--- src/rtl/muldiv_unit.sv ---
// Iterative multiply/divide unit with HI/LO registers, driven by R-type funct codes.
// Optional build macro MULDIV_CANCEL_EN adds a cancel input that aborts an in-flight op.
module muldiv_unit #(
    parameter int unsigned WIDTH = 32
) (
    input  logic             clk,
    input  logic             reset,
    input  logic             start,
    input  logic [5:0]       funct,
    input  logic [WIDTH-1:0] a,
    input  logic [WIDTH-1:0] b,
`ifdef MULDIV_CANCEL_EN
    input  logic             cancel,
`endif
    output logic             busy,
    output logic             done,
    output logic [WIDTH-1:0] hi,
    output logic [WIDTH-1:0] lo,
    output logic [WIDTH-1:0] rdata,
    output logic             dz
);

    localparam int unsigned CW = (WIDTH > 2) ? $clog2(WIDTH) : 1;

    localparam logic [5:0] F_MFHI  = 6'h10;
    localparam logic [5:0] F_MTHI  = 6'h11;
    localparam logic [5:0] F_MTLO  = 6'h13;
    localparam logic [5:0] F_MULT  = 6'h18;
    localparam logic [5:0] F_MULTU = 6'h19;
    localparam logic [5:0] F_DIV   = 6'h1a;
    localparam logic [5:0] F_DIVU  = 6'h1b;

    typedef enum logic [1:0] {IDLE, MUL, DIV, FIX} state_t;

    state_t            state;
    logic [CW-1:0]     cnt;
    logic [WIDTH-1:0]  p_hi;     // partial product high half / division remainder
    logic [WIDTH-1:0]  p_lo;     // multiplier bits / dividend shifting into quotient
    logic [WIDTH-1:0]  mcand;    // multiplicand or divisor magnitude
    logic              neg_q;
    logic              neg_r;
    logic              is_div;
    logic              dz_pend;

    logic              sgn;
    logic [WIDTH-1:0]  a_mag;
    logic [WIDTH-1:0]  b_mag;
    logic [WIDTH:0]    mul_sum;
    logic [WIDTH:0]    div_sh;
    logic [WIDTH:0]    div_diff;
    logic [2*WIDTH-1:0] prod;
    logic              last;
    logic              cancel_hit;

    assign sgn      = (funct == F_MULT) || (funct == F_DIV);
    assign a_mag    = (sgn && a[WIDTH-1]) ? -a : a;
    assign b_mag    = (sgn && b[WIDTH-1]) ? -b : b;
    assign mul_sum  = {1'b0, p_hi} + (p_lo[0] ? {1'b0, mcand} : {(WIDTH+1){1'b0}});
    assign div_sh   = {p_hi, p_lo[WIDTH-1]};
    assign div_diff = div_sh - {1'b0, mcand};
    assign prod     = {p_hi, p_lo};
    assign last     = (cnt == CW'(WIDTH-1));
    assign rdata    = (funct == F_MFHI) ? hi : lo;

`ifdef MULDIV_CANCEL_EN
    assign cancel_hit = cancel && busy;
`else
    assign cancel_hit = 1'b0;
`endif

    always_ff @(posedge clk or posedge reset) begin
        if (reset) begin
            state   <= IDLE;
            cnt     <= '0;
            p_hi    <= '0;
            p_lo    <= '0;
            mcand   <= '0;
            neg_q   <= 1'b0;
            neg_r   <= 1'b0;
            is_div  <= 1'b0;
            dz_pend <= 1'b0;
            busy    <= 1'b0;
            done    <= 1'b0;
            dz      <= 1'b0;
            hi      <= '0;
            lo      <= '0;
        end else begin
            done <= 1'b0;
            if (cancel_hit) begin
                state <= IDLE;
                busy  <= 1'b0;
            end else begin
                case (state)
                    IDLE: begin
                        if (start) begin
                            case (funct)
                                F_MTHI: hi <= a;
                                F_MTLO: lo <= a;
                                F_MULT, F_MULTU: begin
                                    state  <= MUL;
                                    busy   <= 1'b1;
                                    dz     <= 1'b0;
                                    cnt    <= '0;
                                    p_hi   <= '0;
                                    p_lo   <= b_mag;
                                    mcand  <= a_mag;
                                    neg_q  <= sgn && (a[WIDTH-1] ^ b[WIDTH-1]);
                                    neg_r  <= 1'b0;
                                    is_div <= 1'b0;
                                    dz_pend <= 1'b0;
                                end
                                F_DIV, F_DIVU: begin
                                    // zero divisor skips the iterations entirely
                                    state  <= (b == '0) ? FIX : DIV;
                                    busy   <= 1'b1;
                                    dz     <= 1'b0;
                                    cnt    <= '0;
                                    p_hi   <= '0;
                                    p_lo   <= a_mag;
                                    mcand  <= b_mag;
                                    neg_q  <= sgn && (a[WIDTH-1] ^ b[WIDTH-1]);
                                    neg_r  <= sgn && a[WIDTH-1];
                                    is_div <= 1'b1;
                                    dz_pend <= (b == '0);
                                end
                                default: ;
                            endcase
                        end
                    end
                    MUL: begin
                        {p_hi, p_lo} <= {mul_sum, p_lo[WIDTH-1:1]};
                        cnt <= cnt + CW'(1);
                        if (last) state <= FIX;
                    end
                    DIV: begin
                        if (!div_diff[WIDTH]) begin
                            p_hi <= div_diff[WIDTH-1:0];
                            p_lo <= {p_lo[WIDTH-2:0], 1'b1};
                        end else begin
                            p_hi <= div_sh[WIDTH-1:0];
                            p_lo <= {p_lo[WIDTH-2:0], 1'b0};
                        end
                        cnt <= cnt + CW'(1);
                        if (last) state <= FIX;
                    end
                    FIX: begin
                        state <= IDLE;
                        busy  <= 1'b0;
                        done  <= 1'b1;
                        if (dz_pend) begin
                            dz <= 1'b1;
                        end else if (is_div) begin
                            hi <= neg_r ? -p_hi : p_hi;
                            lo <= neg_q ? -p_lo : p_lo;
                        end else begin
                            {hi, lo} <= neg_q ? -prod : prod;
                        end
                    end
                    default: state <= IDLE;
                endcase
            end
        end
    end

endmodule
--- config.mk ---
export PLATFORM = asap7
export DESIGN_NAME = muldiv_unit
export DESIGN_NICKNAME = d
export VERILOG_FILES = /design/src/rtl/muldiv_unit.sv
export SDC_FILE = /design/constraint.sdc
export NUM_CORES = 1
export LEC_CHECK = 0
export ABC_AREA = 1
export BUFFER_PORTS_ARGS = -buffer_cell BUFx2_ASAP7_75t_R
export CORE_UTILIZATION = 55
export CORNER = TC
export CTS_CLUSTER_SIZE = 16
export DETAILED_ROUTE_END_ITERATION = 8
export HOLD_SLACK_MARGIN = 10.0
export PLACE_DENSITY = 0.72
export SYNTH_ARGS = -nofsm -noshare
export SYNTH_HDL_FRONTEND = slang
export SYNTH_SLANG_ARGS = --single-unit
--- constraint.sdc ---
# times in ps, capacitances in fF
create_clock -name clk -period 650 [get_ports clk]
set_input_delay 65 -clock clk [delete_from_list [all_inputs] [get_ports clk]]
set_output_delay 65 -clock clk [all_outputs]
set_load 2 [all_outputs]
Word-level counts from Yosys, hierarchy flattened
Index checks and enable logic that the tools add are counted.

cells by class
  $lt $le $gt $ge = 0
  muxes and demuxes = 45
  multipliers = 0
  shift operators = 0
  bitwise operators = 1
  $add $sub $neg = 8
  div/mod/pow operators = 0
  eq/ne operators = 19
  reduce and logical (&&, ||, !) cells = 24

operators by type and width
  cell                 number
  $mux 32              18
  $pmux 32 s2          4
  $pmux 32 s3          2
  $neg 32->32          4
  $mux 64              1
  $neg 64->64          1
  $eq 6x5->1 const B   7
  $add 32x32->33       1
  $sub 33x32->33       1
  $logic_not 32->1     1
  $reduce_and 3->1     7
  $reduce_and 4->1     3
  $mux 5               2
  $pmux 1 s2           5
  $pmux 5 s2           1
  $mux 1               8
  $ne 2x2->1 const B   4
  $ne 2x1->1 const B   3
  $pmux 2 s3           1
  $reduce_bool 2->1    3
  $reduce_or 2->1      3
  $add 5x1->5 const B  1
  $eq 5x5->1 const B   1
  $eq 2x2->1 const B   2
  10 further kinds     13

storage, ports and cells
  RAM bits = 0
  memories kept = 0
  bits of input ports = 73
  register bits after elaboration = 174
  latch bits = 0
  output and inout port bits = 99
  memory bits (read-only) = 0

Depth between registers and ports, before layout
Gate-level depths: netlist (run 1).

  depth after elaboration = 7
  gate-level depth with buffers = 16
  gate-level depth less buffers = 15

Least setup slack after synthesis (run 1)
No wires, ideal clock.

  path kind = reg-to-reg
  start = register p_lo[0]
  end = register p_hi[29]
  period minus slack after synthesis = 425.7 ps
  stages on the path, launching flop included = 17
  arrival = 397.7 ps
  path slack = 224.3 ps
  path through = DFFASRHQNx1 > BUFx6f > BUFx3 > BUFx3 > OR3x1 > INVx1 > FAx1 > INVx1 > NAND3x1 > AOI21x1 > AOI21x1 > NOR2x1 > OAI21x1 > AND2x2 > OAI21x1 > NAND2x1 > NAND3x1

on the way
  longest elaborated chain between the ends = 3

ends and longest elaborated chain
  item                    line  text
  start, declared         38    logic [WIDTH-1:0] p_lo;
  start signal, assigned  105   p_lo <= b_mag;
  start signal, assigned  119   p_lo <= a_mag;
  start signal, assigned  131   {p_hi, p_lo} <= {mul_sum, p_lo[WIDTH-1:1]};
  $mux 32                 58    assign mul_sum = {1'b0, p_hi} + (p_lo[0] ? {1'b0, mcand} : {(WIDTH+1){1'b0}});
  $add 32x32->33          58
  $pmux 32 s3             93    case (state)
  end signal, assigned    131
  end signal, assigned    137   p_hi <= div_diff[WIDTH-1:0];
  end signal, assigned    140   p_hi <= div_sh[WIDTH-1:0];
  end, declared           37    logic [WIDTH-1:0] p_hi;

Every way passes these cells.
A chain may end at the register's enable or synchronous reset.

Final worst setup path (run 1)
  start = register p_lo[31]
  end = register p_hi[26]

on the way
  longest elaborated chain between the ends = 3

ends and longest elaborated chain
  item            line  text
  $sub 33x32->33  60    assign div_diff = div_sh - {1'b0, mcand};
  $mux 32         136   if (!div_diff[WIDTH]) begin
  $pmux 32 s3     93

Every way passes these cells.

==> results of run 1 <==
## path summary, 6_finish.rpt
path | startpoint | end
max | p_lo[31] | p_hi[26]
min | reset | lo[7]
max reg2reg | p_lo[31] | p_hi[26]
min reg2reg | lo[21] | lo[21]
max in group asynchronous | reset | p_hi[29]
min in group clk | a[2] | lo[2]
## tightest hold or removal path: stages
cell and delay (ps):
BUFx2_ASAP7_75t_R 15, BUFx2_ASAP7_75t_R 17, BUFx2_ASAP7_75t_R 20, INVx4_ASAP7_75t_R 27
## layout by cell type, fill, tap and decap left out, drive strengths merged, types with 142 or more instances in the layout
cell type / count
NOR2: 319
AOI21: 272
BUF: 220
DFFASRHQN: 174
TIEHI: 174
INV: 445
AO21: 182
OAI21: 195
OA21: 142
NAND2: 309
## report_power, final
part | internal, uW | switching (uW) | total, uW
Sequential | 536 | 258 | 794
Combinational | 1140 | 1790 | 2930
Clock | 201 | 162 | 363
## cell type report
class / count / area (sq um) / share of cell area [%]
multi-input combinational: 2097 / 223 / 64.6
sequential: 174 / 66.0 / 19.1
inverter: 439 / 19.6 / 5.68
timing repair buffer: 200 / 15.3 / 4.43
tie: 174 / 7.61 / 2.20
clock buffer: 20 / 5.76 / 1.67
tap: 178 / 5.19 / 1.50
clock inverter: 12 / 2.65 / 0.768
## routing by layer
layer	part of all wire, %	GRT usage, %
M2	33	38.9
M4	15	6.27
M3	49	34.7
M6	0.19	0
M5	3.5	4.55
M7	0	0
## cell families after synthesis
family / Yosys count
and+or+nand+nor: 1041
AOI/OAI and AO/OA: 910
buffers and inverters: 582
DFF: 174
xor gates and xnor gates: 138
adders and majority gates: 8
other: 1
## sequential cells by signal, indices dropped and copies added (netlist names)
name / count
done: 1
dz_pend: 1
p_hi: 32
is_div: 1
dz: 1
neg_r: 1
p_lo: 32
cnt: 5
hi: 32
neg_q: 1
lo: 32
mcand: 32
busy: 1
state: 2
## through the flow
| step | util, % | std cells | setup slack (ps) | area [sq um] | hold slack [ps] |
|---|---|---|---|---|---|
| 2_1_floorplan | - | 3027 | 110 | 329 | 56.4 |
| 3_5_place_dp | 58.2 | 3259 | 122 | 337 | 59.5 |
| 5_1_grt | 59.7 | 3294 | 84.7 | 345 | 16.3 |
| 6_report | 59.7 | 3294 | 96.6 | 345 | 21.8 |
| 4_1_cts | 59.7 | 3293 | 115 | 345 | 12.9 |
| 3_3_place_gp | 58.2 | 3259 | 131 | 337 | 59.0 |
## what timing repair did
action | 4_1_cts | 5_1_grt
hold buffers | 2 | 1
endpoints found under the setup margin | 0 | 0
hold endpoints to repair | 15 | 2
==> impl_metrics.py, run 1 <==
metrics = {
    "detailed_routing": {
        "route.detailed.wl_per_inst_microns": 2.98,
        "number_of_vias_in_the_routed_layout": 27300,
        "wirelength_m2_microns": 3200,
        "route.detailed.vias_per_inst": 8.28,
        "ant_nets": 0,
        "route.m4.wl_microns": 1470,
        "drc": 0,
        "drt_pass1_iterations": 4,
        "routed-wl-m3_microns": 4800,
        "routed_wirelength_microns": 9830,
        "first_iter_violations": 671,
    },
    "timing": {
        "maxClockFrequency_mhz": 1810,
        "rsz0062_at_grt": "false",
        "maxSlewViolCount": 0,
        "finClkSkew_ps": 7.22,
        "setup_viol": 0,
        "timing.final.crit_period_ps": 553,
        "fin_tns_setup_ps": 0,
        "hold_viol_final": 0,
        "part_of_the_cycle_the_worst_path_needs_pct": 85.1,
        "worst_slew_margin_rel_pct": 3.77,
        "worst_pin_slew_ps": 308,
    },
    "worst_setup_path": {
        "critPathKind": "reg2reg",
        "r2r_cells": 14,
        "cell_family_with_the_largest_share_of_critical_path_delay": "simple AND/OR/NAND/NOR gates",
        "cp_num_cells": 14,
        "cp.buffers_inverters": 2,
        "required_ps": 711,
        "timing.critical_path.slowest_stage_cell": "DFFASRHQNx1_ASAP7_75t_R",
        "register_to_register_setup_slack_ps": 97,
        "timing.critical_path.arrival_ps": 614,
        "critPathMaxStageDelay_ps": 95,
        "end_kind": "flip-flop",
        "timing.critical_path.fanout_max": 37,
        "timing.critical_path.cells": "INVx1 > NOR2x1 > FAx1 > NAND2x1 > AOI21x1 > NAND2x1 > AOI21x1 > INVx1 > AOI21x1 > OAI21x1 > NAND2x2 > NAND2x1 > OAI21x1 > NAND3x1",
        "critical_path.startpoint_type": "flip-flop",
    },
    "grt": {
        "first_pass_grt_wire_length_microns": 14200,
        "overflow": 0,
        "grt_pass1_vias": 23600,
        "largest_net_degree_at_the_start_of_global_routing": 76,
        "globalRouteTotalUtil_pct": 17.3,
    },
    "synth": {
        "synth_area_leaders": "DFFASRHQNx1_ASAP7_75t_R, AOI21x1_ASAP7_75t_R, NOR2x1_ASAP7_75t_R",
        "cell_types_with_the_highest_counts_after_synthesis": "INVx1_ASAP7_75t_R, NOR2x1_ASAP7_75t_R, NAND2x1_ASAP7_75t_R",
        "synth_compound_area_share_pct": 32.1,
        "postSynthCellCount": 2854,
        "synth.distinct_cells": 46,
        "synth_top_area_cell": "DFFASRHQNx1_ASAP7_75t_R",
        "synthSimpleGateAreaFrac_pct": 30.1,
        "synth_comb_area_leader": "compound AO/OA/AOI/OAI gates",
        "synthesis.area_sq_um": 321,
        "synthFlopType": "DFFASRHQNx1_ASAP7_75t_R",
        "post_synth_xor_area_fraction_pct": 6.95,
        "number_of_register_bits_inferred_by_synthesis": 174,
        "synthAdderAreaFrac_pct": 0.372,
        "synth-async-reset-ratio_pct": 100,
        "postSynthAreaPerCell_sq_um": 0.113,
        "post-synth-top-count-cell": "INVx1_ASAP7_75t_R",
        "ys_warn_count": 1,
        "sequential_share_of_the_synthesized_area_pct": 20.5,
        "synth_top_cell_area_share_pct": 20.5,
    },
    "floorplan": {
        "io_pins": 172,
        "core_area_sq_um": 579,
        "row_count": 89,
        "fp.dieArea_sq_um": 684,
        "die_w_microns": 26.2,
        "die_h_microns": 26.2,
        "floorplan.initialDensity_pct": 55.5,
    },
    "place": {
        "gpl.final_weighted_congestion": 0.654,
        "placement.io_buffers": 171,
        "place_hpwl_microns": 8040,
    },
    "clock_tree": {
        "cts_inserted_buffers": 17,
        "cts_repair_resize_count": 0,
        "insertion_delay_ps": 86,
        "tritoncts": "built",
        "cts_buffer_depth": 2,
        "cts-root-buf": "BUFx8_ASAP7_75t_R",
        "clock_pin_slew_worst_setup_and_hold_paths_ps": 15,
        "cts_post_setup_buffers_inserted": 0,
        "number_of_levels_in_the_clock_h_tree": 4,
        "clock_sink_count": 174,
    },
    "layout": {
        "filler_cell_count": 3204,
        "syn_to_final_growth_pct": 7.54,
        "design.final.nets": 3178,
        "num_antenna_cells": 0,
        "layout-drive-gt1-share_pct": 22.1,
    },
    "outcome": {
        "outcome": "finished, final reports clean",
    },
    "job": {
        "cap_viol_max_count": 0,
    },
    "min_path": {
        "hp_class": "in2async",
    },
    "pwr": {
        "total_power_uw": 4080,
        "p_leak_uw": 0.251,
        "vdd.ir_drop.worst_v": 0.00501,
        "power_per_cell_area_nw_per_um2": 11800,
    },
}
No activity file was read; power rests on OpenSTA's default activity.
==> run 2: changes to the inputs <==
Settings changed: CELL_PAD_IN_SITES_DETAIL_PLACEMENT set to 0, CELL_PAD_IN_SITES_GLOBAL_PLACEMENT set to 1, CORE_UTILIZATION 55 to 49, PLACE_DENSITY 0.72 to 0.8.
==> run 2 against run 1 <==
Effect of this change:
- clock power rose by 3%
- non-clock buffer count is 1 higher
- register-to-register slack gained 4 ps
- critical path type unchanged
- cell count increased by 1.8%
- clock skew up 3.8 ps
- sequential share of layout area is 0.088 points lower
==> impl_metrics.py, run 2 (synthesized netlist as in run 1, its figures left out) <==
metrics = {
    "detailed_routing": {
        "routed-wl-m3_microns": 4990,
        "number_of_vias_in_the_routed_layout": 26900,
        "wirelength_m2_microns": 3550,
        "routed_wirelength_microns": 10300,
        "drc": 0,
        "drt_pass1_iterations": 4,
        "route.detailed.vias_per_inst": 8.03,
        "route.detailed.wl_per_inst_microns": 3.07,
        "route.m4.wl_microns": 1450,
        "first_iter_violations": 588,
        "ant_nets": 0,
    },
    "worst_setup_path": {
        "critical_path.reg2reg.endpoint": "p_hi[1]",
        "critPathKind": "reg2reg",
        "r2r_cells": 14,
        "timing.critical_path.slowest_stage_cell": "NAND2x2_ASAP7_75t_R",
        "critPathMaxStageDelay_ps": 111,
        "timing.critical_path.fanout_max": 37,
        "required_ps": 724,
        "critical_path.startpoint_type": "flip-flop",
        "end_kind": "flip-flop",
        "register_to_register_setup_slack_ps": 100,
        "rr_startpoint": "p_lo[31]",
        "timing.critical_path.cells": "INVx1 > NOR2x1 > FAx1 > NAND2x1 > AOI21x1 > NAND2x1 > AOI21x1 > INVx1 > AOI21x1 > OAI21x1 > NAND2x2 > NOR2x1 > OAI21x1 > AOI21x1",
        "critical_path.most_common_cell": "AOI21x1_ASAP7_75t_R",
        "worst_setup_path_startpoint": "p_lo[31]",
        "timing.critical_path.arrival_ps": 623,
    },
    "place": {
        "preCtsSetupSlack_ps": 123,
        "gpl.final_weighted_congestion": 0.654,
        "place_hpwl_microns": 8420,
        "placement.io_buffers": 171,
        "placedInstanceArea_sq_um": 338,
    },
    "min_path": {
        "hp_class": "in2reg",
        "hold_path_end": "hi[16]",
        "hold_start": "a[16]",
        "whs_path_depth": 3,
    },
    "floorplan": {
        "floorplan.initialDensity_pct": 49.5,
        "die_h_microns": 27.6,
        "fp.dieArea_sq_um": 762,
        "row_count": 94,
        "io_pins": 172,
        "die_w_microns": 27.6,
        "core_area_sq_um": 648,
    },
    "pwr": {
        "power_frac_seq_pct": 19.1,
        "power_switching_share_pct": 54.1,
        "net-switching-power_uw": 2220,
        "power_per_cell_area_nw_per_um2": 11800,
        "share_comb_of_total_power_pct": 71.7,
        "power_report.internal_total_uw": 1880,
        "clockPowerShare_pct": 9.1,
        "p_leak_uw": 0.251,
        "vdd.ir_drop.worst_v": 0.00486,
        "total_power_uw": 4100,
    },
    "grt": {
        "first_pass_grt_wire_length_microns": 14700,
        "largest_net_degree_at_the_start_of_global_routing": 80,
        "globalRouteTotalUtil_pct": 16.0,
        "grt_pass1_vias": 23200,
        "overflow": 0,
    },
    "clock_tree": {
        "cts_buffer_depth": 2,
        "cts-root-buf": "BUFx8_ASAP7_75t_R",
        "insertion_delay_ps": 89,
        "cts_inserted_buffers": 17,
        "cts_post_setup_buffers_inserted": 0,
        "clock_pin_slew_worst_setup_and_hold_paths_ps": 15,
        "tritoncts": "built",
        "number_of_levels_in_the_clock_h_tree": 4,
        "clock_sink_count": 174,
    },
    "layout": {
        "most_common_library_cell_in_the_layout_ignoring_fill_and_taps": "INVx1_ASAP7_75t_R",
        "design.final.nets": 3179,
        "layout_common_cells": "INVx1_ASAP7_75t_R, NOR2x1_ASAP7_75t_R, NAND2x1_ASAP7_75t_R",
        "layout-drive-gt1-share_pct": 22.1,
        "num_antenna_cells": 0,
        "finalInstanceArea_sq_um": 347,
        "filler_cell_count": 3714,
        "syn_to_final_growth_pct": 8.04,
    },
    "timing": {
        "final.hold.worst_slack_ps": 16.8,
        "finClkSkew_ps": 11.0,
        "maxClockFrequency_mhz": 1820,
        "hold_viol_final": 0,
        "part_of_the_cycle_the_worst_path_needs_pct": 84.6,
        "timing.final.crit_period_ps": 550,
        "setup_viol": 0,
        "fin_tns_setup_ps": 0,
        "worst_pin_slew_ps": 312,
        "worst_slew_margin_rel_pct": 2.42,
        "maxSlewViolCount": 0,
        "rsz0062_at_grt": "false",
        "fin_ws_ps": 100,
    },
    "job": {
        "cap_viol_max_count": 0,
    },
    "outcome": {
        "outcome": "finished, final reports clean",
    },
}
## run 2: changes by cell type in the layout (fill, tap and decap cells not counted)
cell,change
INVx5_ASAP7_75t_R,+2
BUFx6f_ASAP7_75t_R,+2
BUFx8_ASAP7_75t_R,+3
BUFx10_ASAP7_75t_R,-2
CKINVDCx5p33_ASAP7_75t_R,-2
BUFx2_ASAP7_75t_R,-1
INVx3_ASAP7_75t_R,-2
INVx8_ASAP7_75t_R,+1
## run 2: power groups by stage
stage,registers [uW],clock network (uW),logic [uW]
floorplan,660,0,2620
global placement,783,0,2890
detailed placement,785,0,2900
CTS,778,373,2910
global route,792,384,3040
finish,785,373,2940
## run 2: worst max-delay path by stage
| stage | end | slack [ps] | cells after the start |
|---|---|---|---|
| floorplan | busy | 110 | 1 |
| global placement | p_hi[15] | 124 | 14 |
| detailed placement | p_hi[15] | 123 | 14 |
| CTS | p_hi[15] | 112 | 14 |
| global route | p_hi[1] | 84 | 14 |
| finish | p_hi[1] | 100 | 14 |
## run 2: per-stage QoR
| step | utilization (%) | cells |
|---|---|---|
| CTS | 53.5 | 3353 |
| global placement | 52.2 | 3318 |
| detailed placement | 52.2 | 3318 |
| floorplan | - | 3027 |
| global route | 53.5 | 3353 |
| finish | 53.5 | 3353 |
## run 2: worst max-delay path, delay by kind of cell, from the launching register on
family	cells	cell delay, ps
AO/OA/AOI/OAI	6	121
adder cells (fa/ha/maj)	1	43
buffers and inverters	2	57
flip-flops	1	93
AND/OR/NAND/NOR	5	202
## run 2: per-layer routing
metal / share of wire [%] / GRT usage, % / vias up
M1: - / - / 9670
M2: 35 / 36.0 / 15000
M3: 49 / 32.0 / 2048
M4: 14 / 6.72 / 254
M5: 2.8 / 3.48 / 4
M6: 0.019 / 0 / 0
M7: 0 / 0 / -
## run 2: cell type report
class	count	area [sq um]	area share, %
multi-input combinational	2097	223	64.3
tie	174	7.61	2.19
inverter	439	19.6	5.66
sequential	174	66.0	19.0
clock buffer	21	6.01	1.73
tap	236	6.88	1.98
clock inverter	11	2.22	0.639
timing repair buffer	201	15.4	4.44
## run 2: repair_timing
action,in CTS,in global routing
hold buffers,3,0
endpoints found under the hold margin,21,0
gates resized for setup,0,0
==> run 3: changes to the inputs <==
Settings changed: ABC_AREA 1 to 0.
Clock period 650 ps to 550 ps, I/O delays scaled along.
==> run 3 against run 2 <==
Effect of this change:
- sequential cell count unchanged
- fmax increased by 2.3%
- clock power up 15%
- register-to-register slack worse by 87 ps
- synthesized cell count down 22%
- total power fell by 18%
- setup slack worse by 87 ps
- global-route usage decreased by 1.3 points
- via count decreased by 13%
- worst hold slack gained 4.3 ps
==> impl_metrics.py, run 3 <==
metrics = {
    "outcome": {
        "outcome": "finished, final reports clean",
    },
    "worst_setup_path": {
        "timing.critical_path.arrival_ps": 594,
        "critPathKind": "reg2reg",
        "critPathMaxStageDelay_ps": 65,
        "timing.critical_path.fanout_max": 39,
        "end_kind": "flip-flop",
        "timing.critical_path.cells": "BUFx10 > NOR2x2 > FAx1 > AO21x1 > AO221x1 > OA211x2 > OA31x2 > OA21x2 > OAI21x1 > AOI211x1 > OA22x2 > OR5x1 > AND3x1 > AOI22x1",
        "critical_path.startpoint_type": "flip-flop",
        "required_ps": 607,
        "timing.critical_path.slowest_stage_cell": "DFFASRHQNx1_ASAP7_75t_R",
    },
    "place": {
        "place_hpwl_microns": 6550,
        "placement.io_buffers": 171,
        "gpl.final_weighted_congestion": 0.627,
        "placed_cells_incl_taps": 2679,
    },
    "min_path": {
        "hp_class": "in2reg",
    },
    "layout": {
        "syn_to_final_growth_pct": 11.1,
        "most_common_library_cell_in_the_layout_ignoring_fill_and_taps": "XNOR2x2_ASAP7_75t_R",
        "final_cell_count_no_fill": 2714,
        "design.final.nets": 2602,
        "layout-drive-gt1-share_pct": 45.6,
        "layout_common_cells": "XNOR2x2_ASAP7_75t_R, AO21x1_ASAP7_75t_R, BUFx2_ASAP7_75t_R",
        "num_antenna_cells": 0,
        "filler_cell_count": 3033,
        "final_core_util_pct": 55.2,
    },
    "synth": {
        "ys_warn_count": 1,
        "postSynthAreaPerCell_sq_um": 0.124,
        "sequential_share_of_the_synthesized_area_pct": 23.8,
        "synth_top_cell_area_share_pct": 23.8,
        "cell_types_with_the_highest_counts_after_synthesis": "XNOR2x2_ASAP7_75t_R, AO21x1_ASAP7_75t_R, BUFx2_ASAP7_75t_R",
        "synth_area_leaders": "DFFASRHQNx1_ASAP7_75t_R, XNOR2x2_ASAP7_75t_R, AO21x1_ASAP7_75t_R",
        "synth.distinct_cells": 40,
        "synth-async-reset-ratio_pct": 100,
        "postSynthCellCount": 2230,
        "synthFlopType": "DFFASRHQNx1_ASAP7_75t_R",
        "synthesis.area_sq_um": 277,
        "post-synth-top-count-cell": "XNOR2x2_ASAP7_75t_R",
        "synth_top_area_cell": "DFFASRHQNx1_ASAP7_75t_R",
        "number_of_register_bits_inferred_by_synthesis": 174,
    },
    "floorplan": {
        "io_pins": 172,
        "floorplan.initialDensity_pct": 49.7,
        "die_h_microns": 25.8,
        "fp.dieArea_sq_um": 664,
        "core_area_sq_um": 557,
        "die_w_microns": 25.8,
        "row_count": 87,
    },
    "detailed_routing": {
        "first_iter_violations": 646,
        "route.detailed.vias_per_inst": 8.61,
        "route.detailed.wl_per_inst_microns": 3.07,
        "route.m4.wl_microns": 1090,
        "drc": 0,
        "number_of_vias_in_the_routed_layout": 23400,
        "routed-wl-m3_microns": 3920,
        "drt_pass1_iterations": 4,
        "wirelength_m2_microns": 3050,
        "routed_wirelength_microns": 8320,
        "ant_nets": 0,
    },
    "pwr": {
        "p_leak_uw": 0.263,
        "power_per_cell_area_nw_per_um2": 10900,
        "vdd.ir_drop.worst_v": 0.00435,
    },
    "timing": {
        "maxClockFrequency_mhz": 1860,
        "maxSlewViolCount": 0,
        "timing.final.crit_period_ps": 537,
        "finClkSkew_ps": 10.5,
        "fin_tns_setup_ps": 0,
        "worst_slew_margin_rel_pct": 28.2,
        "rsz0062_at_grt": "false",
        "hold_viol_final": 0,
        "setup_viol": 0,
        "part_of_the_cycle_the_worst_path_needs_pct": 97.6,
        "worst_pin_slew_ps": 230,
    },
    "clock_tree": {
        "tritoncts": "built",
        "cts_post_setup_buffers_inserted": 0,
        "clock_pin_slew_worst_setup_and_hold_paths_ps": 16,
        "cts_buffer_depth": 2,
        "clock_sink_count": 174,
        "insertion_delay_ps": 88,
        "cts-root-buf": "BUFx8_ASAP7_75t_R",
        "cts_inserted_buffers": 17,
        "number_of_levels_in_the_clock_h_tree": 4,
    },
    "job": {
        "cap_viol_max_count": 0,
    },
    "grt": {
        "overflow": 0,
        "largest_net_degree_at_the_start_of_global_routing": 92,
        "first_pass_grt_wire_length_microns": 12000,
        "grt_pass1_vias": 19800,
        "globalRouteTotalUtil_pct": 14.7,
    },
}
==> run 3: cells by family after synthesis <==
family | Yosys count | synth area share (%)
other | 1 | 0.0158
XOR/XNOR | 255 | 14.8
adder cells (fa/ha/maj) | 39 | 1.90
buffers and inverters | 347 | 7.43
AO/OA/AOI/OAI | 743 | 30.0
AND/OR/NAND/NOR | 671 | 22.0
flip-flops | 174 | 23.8
==> run 3: final cells by class <==
type	instances	area, sq um	share of cell area, %
inverter	164	7.22	2.35
multi-input combinational	1708	190	61.9
sequential	174	66.0	21.5
tie	174	7.61	2.48
timing repair buffer	288	23.2	7.55
tap	174	5.07	1.65
clock buffer	19	5.55	1.81
clock inverter	13	2.46	0.802
==> run 3: stage by stage <==
step           hold slack [ps]  total power [uW]  worst slack [ps]  cell area (sq um)
3_5_place_dp              58.3              2910              16.7                299
5_1_grt                   21.7              3460              3.14                307
2_1_floorplan             55.8              2580             -32.6                285
3_3_place_gp              58.2              2890              15.4                299
6_report                  21.0              3360              13.0                307
4_1_cts                   12.4              3340              13.7                307
==> run 3: timing repair <==
action,in CTS,in global routing
endpoints found under the hold margin,43,11
endpoints found under the setup margin,0,2
hold buffers,2,1
gates resized for setup,0,2
==> run 3: path summary, 6_finish.rpt <==
path                       startpoint  endpoint  slack [ps]  cells past startpoint
min in group asynchronous       reset  p_hi[22]          22                      4
hold reg to reg                    dz        dz          58                      1
max in group asynchronous       reset  mcand[7]         371                      5
setup reg to reg              p_lo[0]  p_hi[31]          13                     14
hold / removal                  b[30]   dz_pend          21                      4
setup / recovery              p_lo[0]  p_hi[31]          13                     14
==> run 3: report_power, final <==
| part | switching [uW] | internal, uW | total [uW] | leakage, uW |
|---|---|---|---|---|
| sequential | 155 | 474 | 629 | 0.0311 |
| clock | 196 | 233 | 429 | 0.0110 |
| combinational | 1080 | 1220 | 2300 | 0.221 |
| total | 1430 | 1930 | 3360 | 0.263 |
==> run 3: per-layer routing <==
layer	part of all wire (%)	vias to the layer above	global-route usage, %
M7	0	-	0
M6	0.096	2	0
M5	2.9	7	3.27
M4	13	223	4.59
M3	47	1875	28.7
M2	37	13000	35.1
M1	-	8242	-
==> run 3: worst max-delay path, delay by kind of cell (launching register included) <==
| kind | cells | cell delay (ps) |
|---|---|---|
| buffers and inverters | 1 | 40 |
| and+or+nand+nor | 3 | 82 |
| AOI/OAI and AO/OA | 9 | 277 |
| adders and majority gates | 1 | 34 |
| DFF | 1 | 65 |
